==> config.mk <==
export PLATFORM = asap7
export DESIGN_NAME = hr_rate_monitor
export DESIGN_NICKNAME = d
export VERILOG_FILES = /design/src/rtl/hr_rate_monitor.sv
export SDC_FILE = /design/constraint.sdc
export NUM_CORES = 1
export LEC_CHECK = 0
export ABC_CLOCK_PERIOD_IN_PS = 1030
export BUFFER_PORTS_ARGS = -buffer_cell BUFx2_ASAP7_75t_R
export CAP_MARGIN = 0
export CORE_UTILIZATION = 63
export CORNER = BC
export CTS_CLUSTER_DIAMETER = 40
export DETAILED_ROUTE_END_ITERATION = 7
export GPL_ROUTABILITY_DRIVEN = 0
export GPL_TIMING_DRIVEN = 0
export PLACE_DENSITY_LB_ADDON = 0.3
export SETUP_SLACK_MARGIN = 15.0
export SKIP_CTS_REPAIR_TIMING = 1
export SLEW_MARGIN = 10
export SYNTH_ARGS = -nofsm -noshare
export SYNTH_HDL_FRONTEND = slang
export SYNTH_SLANG_ARGS = --single-unit
==> constraint.sdc <==
# times in ps, capacitances in fF
create_clock -name clk -period 1030 [get_ports clk]
set_input_delay 154.5 -clock clk [delete_from_list [all_inputs] [get_ports clk]]
set_output_delay 154.5 -clock clk [all_outputs]
set_load 1 [all_outputs]
==> src/rtl/hr_rate_monitor.sv <==
// Heart-rate monitor: range-checks bpm estimates, averages the last AVG_DEPTH accepted
// samples and classifies the average with hysteresis/confirmation. Option: HR_MON_REJECT_CNT_EN.
module hr_rate_monitor #(
   parameter int AVG_DEPTH   = 4,
   parameter int BRADY_LIMIT = 60,
   parameter int TACHY_LIMIT = 100,
   parameter int HYST        = 5,
   parameter int CONFIRM     = 3,
   parameter int MIN_BPM     = 30,
   parameter int MAX_BPM     = 220
) (
   input  logic        clk,
   input  logic        rst,
   input  logic [31:0] bpm_in,
   input  logic        bpm_valid,
   output logic [7:0]  avg_bpm,
   output logic        avg_valid,
   input  logic        avg_ready,
   output logic [1:0]  hr_class,
   output logic        alarm,
   output logic        overrun,
   output logic [7:0]  reject_cnt
);

   typedef enum logic [1:0] {
      CLS_NORMAL  = 2'b00,
      CLS_BRADY   = 2'b01,
      CLS_TACHY   = 2'b10,
      CLS_UNKNOWN = 2'b11
   } cls_t;

   localparam int SH     = $clog2(AVG_DEPTH);
   localparam int SUM_W  = 8 + SH;
   localparam int FILL_W = SH + 1;
   localparam int CNT_W  = $clog2(CONFIRM + 1);

   localparam logic [FILL_W-1:0] FILL_FULL  = FILL_W'(AVG_DEPTH);
   localparam logic [CNT_W-1:0]  CNT_DONE   = CNT_W'(CONFIRM);
   localparam logic [7:0]        BRADY_LO   = 8'(BRADY_LIMIT);
   localparam logic [7:0]        TACHY_HI   = 8'(TACHY_LIMIT);
   localparam logic [7:0]        BRADY_EXIT = 8'(BRADY_LIMIT + HYST);
   localparam logic [7:0]        TACHY_EXIT = 8'(TACHY_LIMIT - HYST);

   // ---------------- stage 0: sample capture and acceptance ----------------
   logic       acc_d;
   logic [7:0] val_d;
   logic       s0_acc;
   logic [7:0] s0_val;

`ifdef HR_MON_REJECT_CNT_EN
   localparam logic [31:0] MIN_W = 32'(MIN_BPM);
   localparam logic [31:0] MAX_W = 32'(MAX_BPM);
   logic rej_d;
   logic s0_rej;

   // The full 32-bit value is range-checked before anything is narrowed.
   always_comb begin
      acc_d = bpm_valid && (bpm_in >= MIN_W) && (bpm_in <= MAX_W);
      rej_d = bpm_valid && !acc_d;
      val_d = bpm_in[7:0];
   end

   always_ff @(posedge clk) begin
      if (!rst) begin
         s0_rej     <= 1'b0;
         reject_cnt <= '0;
      end else begin
         s0_rej <= rej_d;
         if (s0_rej && reject_cnt != 8'hFF)
            reject_cnt <= reject_cnt + 8'd1;
      end
   end
`else
   always_comb begin
      acc_d = bpm_valid;
      val_d = (bpm_in > 32'd255) ? 8'hFF : bpm_in[7:0];
   end

   assign reject_cnt = '0;
`endif

   // NOTE: state registers use non-blocking assignments so every flop samples pre-edge values.
   always_ff @(posedge clk) begin
      if (!rst) begin
         s0_acc <= 1'b0;
         s0_val <= '0;
      end else begin
         s0_acc <= acc_d;
         s0_val <= val_d;
      end
   end

   // ---------------- stage 1: ring buffer and running sum ----------------
   logic [7:0]        ring_q [AVG_DEPTH];
   logic [SH-1:0]     ptr_q;
   logic [SUM_W-1:0]  sum_q;
   logic [FILL_W-1:0] fill_q;
   logic [FILL_W-1:0] fill_nx;
   logic              s1_load;

   assign fill_nx = (fill_q == FILL_FULL) ? fill_q : fill_q + FILL_W'(1);

   // NOTE: the buffer is reset explicitly so history cannot leak across a reset.
   always_ff @(posedge clk) begin
      if (!rst) begin
         for (int i = 0; i < AVG_DEPTH; i++) ring_q[i] <= '0;
         ptr_q   <= '0;
         sum_q   <= '0;
         fill_q  <= '0;
         s1_load <= 1'b0;
      end else begin
         s1_load <= s0_acc && (fill_nx == FILL_FULL);
         if (s0_acc) begin
            ring_q[ptr_q] <= s0_val;
            sum_q         <= sum_q + SUM_W'(s0_val) - SUM_W'(ring_q[ptr_q]);
            ptr_q         <= ptr_q + SH'(1);
            fill_q        <= fill_nx;
         end
      end
   end

   // ---------------- stage 2: classification and output ----------------
   logic [7:0]       avg;
   cls_t             state_q, state_d, raw, cand, prev_q, prev_d;
   logic [CNT_W-1:0] cnt_q, cnt_d, cnt_inc;

   assign avg = sum_q[SUM_W-1:SH];

   // NOTE: every always_comb output gets a default first so no latch is inferred.
   always_comb begin
      state_d = state_q;
      cnt_d   = cnt_q;
      cnt_inc = '0;
      raw     = CLS_NORMAL;
      if (avg < BRADY_LO)
         raw = CLS_BRADY;
      else if (avg > TACHY_HI)
         raw = CLS_TACHY;

      // Leaving an alarm state needs the average to clear the limit by HYST.
      cand = raw;
      if (state_q == CLS_BRADY && avg < BRADY_EXIT) cand = CLS_BRADY;
      if (state_q == CLS_TACHY && avg > TACHY_EXIT) cand = CLS_TACHY;
      prev_d = cand;

      if (state_q == CLS_UNKNOWN) begin
         state_d = raw;
         cnt_d   = '0;
      end else if (cand == state_q) begin
         cnt_d = '0;
      end else begin
         cnt_inc = (cand == prev_q) ? cnt_q + CNT_W'(1) : CNT_W'(1);
         if (cnt_inc == CNT_DONE) begin
            state_d = cand;
            cnt_d   = '0;
         end else begin
            cnt_d = cnt_inc;
         end
      end
   end

   always_ff @(posedge clk) begin
      if (!rst) begin
         state_q   <= CLS_UNKNOWN;
         prev_q    <= CLS_NORMAL;
         cnt_q     <= '0;
         avg_bpm   <= '0;
         avg_valid <= 1'b0;
         alarm     <= 1'b0;
         overrun   <= 1'b0;
      end else if (s1_load) begin
         state_q   <= state_d;
         prev_q    <= prev_d;
         cnt_q     <= cnt_d;
         avg_bpm   <= avg;
         avg_valid <= 1'b1;
         alarm     <= (state_d == CLS_BRADY) || (state_d == CLS_TACHY);
         if (avg_valid && !avg_ready) overrun <= 1'b1;
      end else if (avg_valid && avg_ready) begin
         avg_valid <= 1'b0;
      end
   end

   assign hr_class = state_q;

endmodule

After elaboration in Yosys (flattened, before gate mapping)
Memories as Yosys holds them, arrays and structs flattened. A register that Yosys moved wholly into a read port is not among the register bits. Index checks and enable logic that the tools add are counted.

Memories: 1. Input port bits: 36. RAM bits: 32. Bits in registers: 42. Output and inout port bits: 21.

Equality and inequality tests: 10. Reductions and logical operators: 10. Multiplexer cells: 24. Add/sub/neg operators: 5. Magnitude comparators: 5.

Memory list: ring_q (depth 4, width 8, read ports 1, clocked after Yosys merged registers in 1, write ports 4, line 94) `logic [7:0] ring_q [AVG_DEPTH];`.

Operator list (count): greater-than comparator 32 x 8 -> 1 bit (second input constant) (1); two-way mux 2 bit (14); greater-than comparator 8 x 7 -> 1 bit (second input constant) (2); two-way mux 8 bit (2); adder 10 x 8 -> 10 bit (1); subtractor 10 x 8 -> 10 bit (1); == test 2 bit (second input constant) (4); less-than comparator 8 x 6 -> 1 bit (second input constant) (1); less-than comparator 8 x 7 -> 1 bit (second input constant) (1); OR reduction 8 bit (1); two-way mux 1 bit (7); == test 3 bit (second input constant) (2); logical AND 1 bit (5); adder 2 x 1 -> 2 bit (second input constant) (2); == test 2 x 1 -> 1 bit (second input constant) (2); == test 2 bit (2); adder 3 x 1 -> 3 bit (second input constant) (1); two-way mux 3 bit (1); AND reduction 2 bit (1); nonzero test 2 bit (1); zero test 1 bit (1); logical OR 1 bit (1).

Logic depth before layout (Yosys ltp)
Gate-level depths: netlist (run 1).

Depth after elaboration: 13. Mapped depth: 16.

Worst setup path after synthesis (run 1)
OpenSTA, ideal clock, no wires.

Path kind: register to register. Start: register (tool-made name). End: register sum_q[8]. Data required time: 1014.7 ps. Slack: 616.8 ps. Arrival: 397.9 ps. Period minus slack after synthesis: 413.2 ps. Stages on the path, launching flop included: 17. Buffers on the path: 2. Cell sequence: DFFHQNx1 > BUFx2 > BUFx2 > NOR2x1 > AO21x1 > AO21x1 > FAx1 > FAx1 > INVx1 > MAJx2 > AO221x1 > AO22x1 > MAJx2 > OAI21x1 > XNOR2x2 > OAI21x1 > AND3x1.

RTL lines: end signal: assignment (line 115) `sum_q <= sum_q + SUM_W'(s0_val) - SUM_W'(ring_q[ptr_q]);`; end: declaration (line 96) `logic [SUM_W-1:0] sum_q;`.

==> run metrics, run 1 <==
status completed; Die Height approximately 12 microns; synthesized instance count 440; # setup viols final 0; Sequential Power Share 39.2%; number of synthesized register bits 76; commonest non-fill, non-tap cell in the layout BUFx2; antenna viol nets, final 0; aggregate routed wire length between 900 and 1000 microns; first-pass GRT wire length approximately 1700 microns; library cells used by synthesis 41; post-synthesis compound-gate area fraction 25.44%; crit path time final 441.8 ps; Final Hold Vio Count 0; Adder-Cell Fraction of Synth Area 3.480%; share of cells above drive strength 1 36.59%; Slew headroom 72.28%; vias 3980; Primary FF master, synth DFFHQNx1; global routing's busiest layer M3; nets@finish 550; main combinational cell family by area after synthesis compound AO/OA/AOI/OAI gates; M3 Track Usage GR approximately a fifth; row cnt 35; Synth async-reset ratio 0%; Worst Tran Pin Value 88.70 ps; area grow syn2layout 14.77%; crit-path cells BUFx2 > BUFx2 > NOR2x1 > AO21x1 > AO21x1 > FAx1 > FAx1 > INVx1 > MAJx2 > AO221x1 > AO22x1 > MAJx2 > OAI21x1 > XNOR2x2 > OAI21x1 > AND3x1; syn_area_per_cell about 0.13 sq um; CTS tree built; IO Count 57; Sw Share 27.54%; RSZ-0062 raised after global routing false; antenna fix cells 0; WL/cell 1.718 microns; fin area 66.83 sq um; crit share post-route 42.89%; DRC 0; VDD IR max 1831 uV; post-synthesis sequential area ratio 38.06%; Clock Skews 5.756 ps; max incr delay on CP roughly 63 ps; Combinational Power Share 24.7%; CP max FO 10; die area 134.9 sq um; max-cap violation count 0; GRT Resource Usage Total 9.348%; M2 usage 18.10%; Critical-path top delay cell FAx1; setup tns final 0 ps; Clk Latency, worst-skew pair 51 ps; internal power 0.0002258 W; PortBufs 48; First DRT Iteration DRCs 101; DIE WIDTH 11.61 microns; post-DP HPWL 792.5 microns; most frequent cells in the layout 84 x BUFx2, 76 x DFFHQNx1, 44 x INVx1, 32 x OR3x1; Overflow after GRT 0; H-tree levels 3; P per Cell Area 4664 nW/um^2; CP Class reg2reg; drt pass-1 iters 4; Core Area 90.32 sq um; Arr. time, crit path 483 ps; post-DR vias/cell around 6.9; highest clock rate 2264 MHz; post-synthesis xor/xnor area fraction 4.982%; Slew Limit Fails 0; clock share of power a little over a third; Worst Hold Class reg2reg; Root Driver BUFx2; leakage 43.64 nW; Placed Area 64.08 sq um; vias in the first global route 3804; CTS Buf Count 9; Synth Cell Area slightly below 60 sq um; hold_sp ring_q[3][5]$_DFFE_PP_; CP Data Required Time ~1100 ps; synth warn 1; kind of start point of the critical path register; Setup crit end kind register; post-synthesis simple-gate area fraction 20.01%; initial core utilization 64.47%; Sink Count 76; clk slew on worst S/H paths around 33 ps; Psw around 0.000086 W; largest net degree at the start of global routing 15; GR Util M4 3.754%; CTS max path bufs 2
sequential cells by signal, indices dropped and copies added (netlist names), 2 cells and up, named ones only:
register,flops
ptr_q,2
hr_class,2
sum_q,10
prev_q,2
fill_q,3
s0_val,8
cnt_q,2
avg_bpm,8
ring_q,32
cells in the mapped netlist (2+ instances only):
cell type	number	area share (%)
AND2x2	16	2.4
AND3x1	16	2.4
AO21x1	29	4.4
AO221x1	5	1.3
AO22x1	2	0.45
AOI21x1	8	1.6
BUFx2	27	3.4
BUFx3	2	0.30
DFFHQNx1	76	38
FAx1	8	2.8
INVx1	44	3.3
MAJx2	3	0.68
NAND2x1	30	4.5
NOR2x1	11	1.7
OA211x2	28	5.6
OA21x2	13	2.3
OAI21x1	30	6.0
OAI22x1	9	2.3
OR2x2	6	0.90
OR3x1	32	4.8
OR4x1	8	1.4
OR5x1	3	0.60
XNOR2x2	12	3.3
XOR2x2	5	1.4
metrics by stage:
stage	power (W)	hold WS, ps	setup slack (ps)	std cells	utilization, %
after floorplan	0.0001944	34.57	616.8	447	-
after global placement	0.0002014	35.20	594.9	565	70.94
after detailed placement	0.0002026	35.54	590.4	565	70.94
after CTS	0.0003118	37.13	588.2	581	74.00
after global routing	0.0003191	38.47	571.3	581	74.00
final	0.0003117	37.36	588.2	581	74.00
power by group through the flow:
stage,logic [W],clock network (W),registers [W]
floorplan,0.0000687,0,0.000126
global placement,0.0000750,0,0.000126
detailed placement,0.0000762,0,0.000126
CTS,0.0000765,0.000113,0.000122
global route,0.0000797,0.000117,0.000123
finish,0.0000769,0.000113,0.000122
cells by family after synthesis:
| kind of cell | count (synthesis) |
|---|---|
| AOI/OAI and AO/OA | 129 |
| xor gates and xnor gates | 18 |
| DFF | 76 |
| and+or+nand+nor | 128 |
| other | 1 |
| adders and majority gates | 11 |
| buffers and inverters | 77 |
final timing paths:
| path | slack, ps | end | depth (start not counted) |
|---|---|---|---|
| setup / recovery | 588 | sum_q[8]$_SDFFE_PN0P_ | 16 |
| hold / removal | 37 | ring_q[3][5]$_DFFE_PP_ | 1 |
| setup reg to reg | 588 | sum_q[8]$_SDFFE_PN0P_ | 16 |
| hold reg to reg | 37 | ring_q[3][5]$_DFFE_PP_ | 1 |
worst max-delay path, delay by kind of cell, from the launching register on:
family / cells / cell delay [ps]
flip-flops: 1 / 53
XOR/XNOR: 1 / 28
adder cells (fa/ha/maj): 4 / 144
AND/OR/NAND/NOR: 2 / 29
AO/OA/AOI/OAI: 6 / 99
buffers and inverters: 3 / 77
layout make-up:
cell class                      count  area [sq um]
Multi-Input combinational cell    286         31.39
Fill cell                         463         23.49
Sequential cell                    76         22.16
Timing Repair Buffer               48         3.499
Clock buffer                       14         2.522
Buffer                             31         2.391
Inverter                           46         2.245
Tap cell                           70         2.041
Tie cell                            8        0.3499
Clock inverter                      2        0.2333
per-layer routing:
metal  vias to the layer above  routed length (microns)
M7                           -                        0
M4                          29                       92
M5                           0                       25
M2                        2129                      348
M3                         202                      532
M6                           0                        0
M1                        1620                        -
Note: power is estimated with default switching activity, not from simulation.
==> inputs of run 2 (changes only) <==
ABC_CLOCK_PERIOD_IN_PS = 420   (was 1030)
CORE_UTILIZATION = 58   (was 63)
clock period = 420 ps   (was 1030 ps; I/O delays follow)
==> run 2 against run 1 <==
Compared with the run above: clock skew is 0.49 ps lower; power is 120% higher; cell area is 0.39% higher; global-route usage is 0.85 points lower; largest power group unchanged.
==> run metrics, run 2 (same netlist as run 1, synthesis figures left out) <==
Final Hold Vio Count 0 (unchanged); M4 wire len 75 microns (-18%); internal power 0.0004685 W (+110%); area grow syn2layout 15.22%; nets@finish 555 (+0.91%); CTS max path bufs 2 (unchanged); commonest non-fill, non-tap cell in the layout BUFx2; Clk Latency, worst-skew pair 50 ps (about the same); Psw 0.0002201 W (+160%); Top Registers ring_q: 32 flops, sum_q: 10 flops; CP max FO 10 (unchanged); post-DR vias/cell 6.774 (-1.1%); Root Driver BUFx2; initial core utilization 59.97% (-4.5 points); CP Class reg2reg; P per Cell Area 10260 nW/um^2 (+120%); post-DP HPWL 791 microns (-0.19%); clk slew on worst S/H paths 34 ps (about the same); antenna viol nets, final 0 (unchanged); Combinational Power Share 28.0% (+3.3 points); Slew Limit Fails 0 (unchanged); first-pass GRT wire length 1676 microns (+0.78%); leakage 43.20 nW (-1.0%); vias 3983 (+0.075%); crit path time final 398.5 ps (-43.30 ps); CTS tree built; Largest register FFs 32 (unchanged); PortBufs 48 (unchanged); clock share of power 28.5% (-7.6 points); fin area 67.10 sq um (+0.39%); DRC 0 (unchanged); WL/cell 1.672 microns (-2.7%); Critical-path top delay cell DFFHQNx2; power consumption 0.0006886 W (+120%); RSZ-0062 raised after global routing true; share of cells above drive strength 1 37.40% (+0.81 points); crit share post-route 94.88% (+52 points); FILL cells 519 (+12%); Arr. time, crit path 439 ps (-44 ps); Overflow after GRT 0 (unchanged); max incr delay on CP 56 ps (-8 ps); CTS Buf Count 9 (unchanged); antenna fix cells 0 (unchanged); # setup viols final 0 (unchanged); CP Data Required Time 460 ps (-611 ps); crit-path cells BUFx6f > BUFx2 > OA211x2 > AO21x1 > FAx1 > BUFx3 > FAx1 > INVx1 > MAJx2 > AO221x1 > AO22x1 > MAJx2 > OAI21x1 > XNOR2x2 > OAI21x1 > AND3x1; H-tree levels 3 (unchanged); kind of start point of the critical path register; Clock Skews 5.266 ps (-0.4897 ps); Die Height 12.02 microns (+3.5%); VDD IR max 3642 uV (+99%); max-cap violation count 0 (unchanged); routed wl M3 514 microns (-3.4%); highest clock rate 2510 MHz (+11%); final worst slack 21.52 ps (-566.7 ps); row cnt 36 (+2.9%); Slew headroom 73.92% (+1.6 points); drt pass-1 iters 4 (unchanged); Placed Area 64.22 sq um (+0.23%); Sink Count 76 (unchanged); Worst Tran Pin Value 83.47 ps (-5.238 ps); status completed; First DRT Iteration DRCs 59 (-42%); die area 144.5 sq um (+7.1%); IO Count 57 (unchanged); largest net degree at the start of global routing 17 (+2); vias in the first global route 3882 (+2.1%); M2 WL 371 microns (+6.6%); Sequential Power Share 43.5% (+4.3 points); GRT Resource Usage Total 8.501% (-0.85 points); Worst Hold Class in2reg; DIE WIDTH 12.02 microns (+3.5%); Setup crit end kind register; Sw Share 31.96% (+4.4 points); dpl ws -7.206 ps (-597.6 ps); Core Area 97.10 sq um (+7.5%); most frequent cells in the layout 82 x BUFx2, 75 x DFFHQNx1, 44 x INVx1, 32 x OR3x1; aggregate routed wire length 983 microns (-1.5%); final core occ 69.10% (-4.9 points); most flop-heavy register ring_q
-- run 2: changes by cell type in the layout (fill, tap and decap cells not counted), moves of 2 or more --
| cell | previous run | this run |
|---|---|---|
| BUFx3 | 2 | 8 |
| BUFx24 | 4 | 1 |
| CKINVDCx5p33 | 0 | 3 |
| BUFx2 | 84 | 82 |
-- run 2: critical path: cells and delay by family (launching register included) --
kind / cells / cell delay, ps
xor gates and xnor gates: 1 / 27
DFF: 1 / 56
buffers and inverters: 4 / 78
AOI/OAI and AO/OA: 6 / 107
adders and majority gates: 4 / 99
and+or+nand+nor: 1 / 18
-- run 2: metrics by stage --
step / TNS (ps) / std cells / hold slack (ps)
floorplan: 0 / 447 / 34.57
global placement: -2.393 / 567 / 35.22
detailed placement: -7.206 / 567 / 35.58
CTS: -9.975 / 583 / 21.25
global route: 0 / 588 / 18.89
finish: 0 / 588 / 22.56
-- run 2: power groups by stage --
stage               logic [W]  clock network [W]  registers [W]
global placement     0.000185                  0       0.000310
CTS                  0.000187           0.000197       0.000300
finish               0.000193           0.000196       0.000300
floorplan            0.000169                  0       0.000308
global route         0.000200           0.000206       0.000301
detailed placement   0.000187                  0       0.000310
-- run 2: layout make-up --
| type | instances | area [sq um] | share of cell area (%) |
|---|---|---|---|
| sequential | 76 | 22.18 | 33.05 |
| buffer | 31 | 2.479 | 3.694 |
| timing repair buffer | 53 | 3.937 | 5.867 |
| tap | 72 | 2.100 | 3.129 |
| multi-input combinational | 286 | 31.39 | 46.78 |
| clock buffer | 10 | 1.094 | 1.630 |
| clock inverter | 6 | 1.327 | 1.977 |
| inverter | 46 | 2.245 | 3.346 |
| tie | 8 | 0.3499 | 0.5215 |
-- run 2: path summary, 6_finish.rpt --
check	slack, ps	to	startpoint	cells past startpoint
hold reg to reg	37	ring_q[3][7]$_DFFE_PP_	ring_q[3][7]$_DFFE_PP_	1
hold / removal	23	s0_acc$_SDFF_PN0_	bpm_valid	2
setup reg to reg	22	sum_q[8]$_SDFFE_PN0P_	register	16
setup / recovery	22	sum_q[8]$_SDFFE_PN0P_	register	16
-- run 2: metal layers --
metal,vias to the layer above,GRT usage (%),share of wire (%)
M6,0,0,0
M7,-,0,0
M4,25,3.475,7.6
M5,0,2.245,2.2
M3,165,18.65,52
M1,1631,-,-
M2,2162,16.80,38
==> inputs of run 3 (changes only) <==
BUFFER_PORTS_ARGS = unset   (was -buffer_cell BUFx2_ASAP7_75t_R)
CORE_UTILIZATION = 63   (was 58)
DONT_BUFFER_PORTS = 1   (was unset)
SLEW_MARGIN = 20   (was 10)
==> run 3 against run 2 <==
Compared with the run above: first-iteration DRC count up 110%; clock-buffer cell count up 1; flip-flop and latch count unchanged; combinational power down 4%; via count down 3.9%; worst hold slack worse by 12 ps; setup slack better by 6.8 ps; critical path depth unchanged; sequential power about the same; non-clock buffer count down 44; largest cell class unchanged; largest power group unchanged.
==> run metrics, run 3 (same netlist as run 1, synthesis figures left out) <==
Setup crit end kind register; share of cells above drive strength 1 31.78% (-5.6 points); area grow syn2layout 10.01%; Clk Latency, worst-skew pair 50 ps (about the same); IO Count 57 (unchanged); H-tree levels 3 (unchanged); Worst Tran Pin Value 84.55 ps (+1.086 ps); GRT Resource Usage Total 8.978% (+0.48 points); dpl ws -7.426 ps (-0.2197 ps); most flop-heavy register ring_q; nets@finish 511 (-7.9%); status completed; Top Registers ring_q: 32 flops, sum_q: 10 flops; P per Cell Area 10980 nW/um^2 (+7.0%); FILL cells 443 (-15%); crit path time final 391.7 ps (-6.755 ps); Root Driver BUFx2; post-DR vias/cell 7.061 (+4.2%); DIE WIDTH 11.61 microns (-3.4%); WL/cell 1.779 microns (+6.4%); vias in the first global route 3698 (-4.7%); Overflow after GRT 0 (unchanged); placed cell count 517 (-8.8%); Die Height 11.61 microns (-3.4%); Slew Limit Fails 0 (unchanged); Placed Area 60.67 sq um (-5.5%); fin area 64.06 sq um (-4.5%); crit share post-route 93.27% (-1.6 points); CP Class reg2reg; row cnt 35 (-2.8%); first-pass GRT wire length 1618 microns (-3.5%); PortBufs 0 (-100%); Largest register FFs 32 (unchanged); die area 134.9 sq um (-6.6%); post-DP HPWL 765.9 microns (-3.2%); Worst Hold Class in2reg; leakage 42.01 nW (-2.8%); power consumption 0.0007032 W (+2.1%); RSZ-0062 raised after global routing false; commonest non-fill, non-tap cell in the layout DFFHQNx1; Core Area 90.32 sq um (-7.0%); CP max FO 10 (unchanged); initial core utilization 64.47% (+4.5 points); kind of start point of the critical path register; CTS max path bufs 2 (unchanged); DRC 0 (unchanged); M2 WL 346 microns (-6.7%); largest net degree at the start of global routing 16 (-1); CP Data Required Time 460 ps (about the same); routed wl M3 503 microns (-2.1%); antenna viol nets, final 0 (unchanged); First DRT Iteration DRCs 126 (+110%); final worst slack 28.28 ps (+6.755 ps); most frequent cells in the layout 75 x DFFHQNx1, 44 x INVx1, 33 x BUFx2, 32 x OR3x1; Reg area 22.18 sq um (unchanged); antenna fix cells 0 (unchanged); # setup viols final 0 (unchanged); post-route insts no fill 542 (-7.8%); Clock Skews 5.204 ps (-0.06264 ps); VDD IR max 4814 uV (+32%); max-cap violation count 0 (unchanged); Sink Count 76 (unchanged); vias 3827 (-3.9%); Final Hold Vio Count 0 (unchanged); Arr. time, crit path 432 ps (-7 ps); multi-input logic area 31.41 sq um (about the same); highest clock rate 2553 MHz (+1.7%); CTS Buf Count 9 (unchanged); M4 wire len 87 microns (+16%); Slew headroom 73.58% (-0.34 points); setup tns final 0 ps (unchanged); clk slew on worst S/H paths 33 ps (about the same); drt pass-1 iters 4 (unchanged); CTS tree built; aggregate routed wire length 964 microns (-1.9%)
## run 3: worst max-delay path, stage by stage (launching register included)
cell	delay [ps]
DFFHQNx2	52
BUFx6f	19
BUFx4f	17
OA211x2	24
AO21x1	19
FAx1	41
BUFx3	20
FAx1	21
INVx1	12
MAJx2	22
AO221x1	22
AO22x2	22
MAJx2	21
OAI21x1	10
XNOR2x2	27
OAI21x1	9
AND3x1	19
## run 3: power by group
part	switching (W)	internal [W]	leakage, nW	total, W
Clock	0.000114	0.000104	1.74	0.000218
Combinational	0.0000834	0.000102	27.9	0.000185
Sequential	0.0000153	0.000284	12.3	0.000300
## run 3: stage by stage
| stage | hold slack [ps] | utilization, % |
|---|---|---|
| 5_1_grt | 7.571 | 70.93 |
| 3_3_place_gp | 35.20 | 67.17 |
| 2_1_floorplan | 34.57 | - |
| 4_1_cts | 10.44 | 69.91 |
| 6_report | 10.71 | 70.93 |
| 3_5_place_dp | 35.62 | 67.17 |
## run 3: layer usage
metal	track usage [%]	up-vias	part of all wire, %
M4	3.547	33	9.0
M2	17.55	2068	36
M1	-	1542	-
M3	19.72	184	52
M6	0	0	0
M7	0	-	0
M5	2.724	0	2.8
## run 3: final timing paths
path	startpoint	end	slack (ps)	cells after the start
worst min register to register	ring_q[3][5]$_DFFE_PP_	ring_q[3][5]$_DFFE_PP_	37	1
worst max-delay path	register	sum_q[8]$_SDFFE_PN0P_	28	16
worst max register to register	register	sum_q[8]$_SDFFE_PN0P_	28	16
worst min-delay path	bpm_valid	s0_acc$_SDFF_PN0_	11	1
## run 3: final cells by class
cell class / count / area share (%)
plain buffers: 31 / 4.028
clock buffers: 11 / 2.390
clock inverters: 5 / 1.479
inverters: 46 / 3.505
multi-input cells: 286 / 49.02
flip-flops and latches: 76 / 34.62
well taps: 70 / 3.186
tie cells: 8 / 0.5462
repair buffers: 9 / 1.229
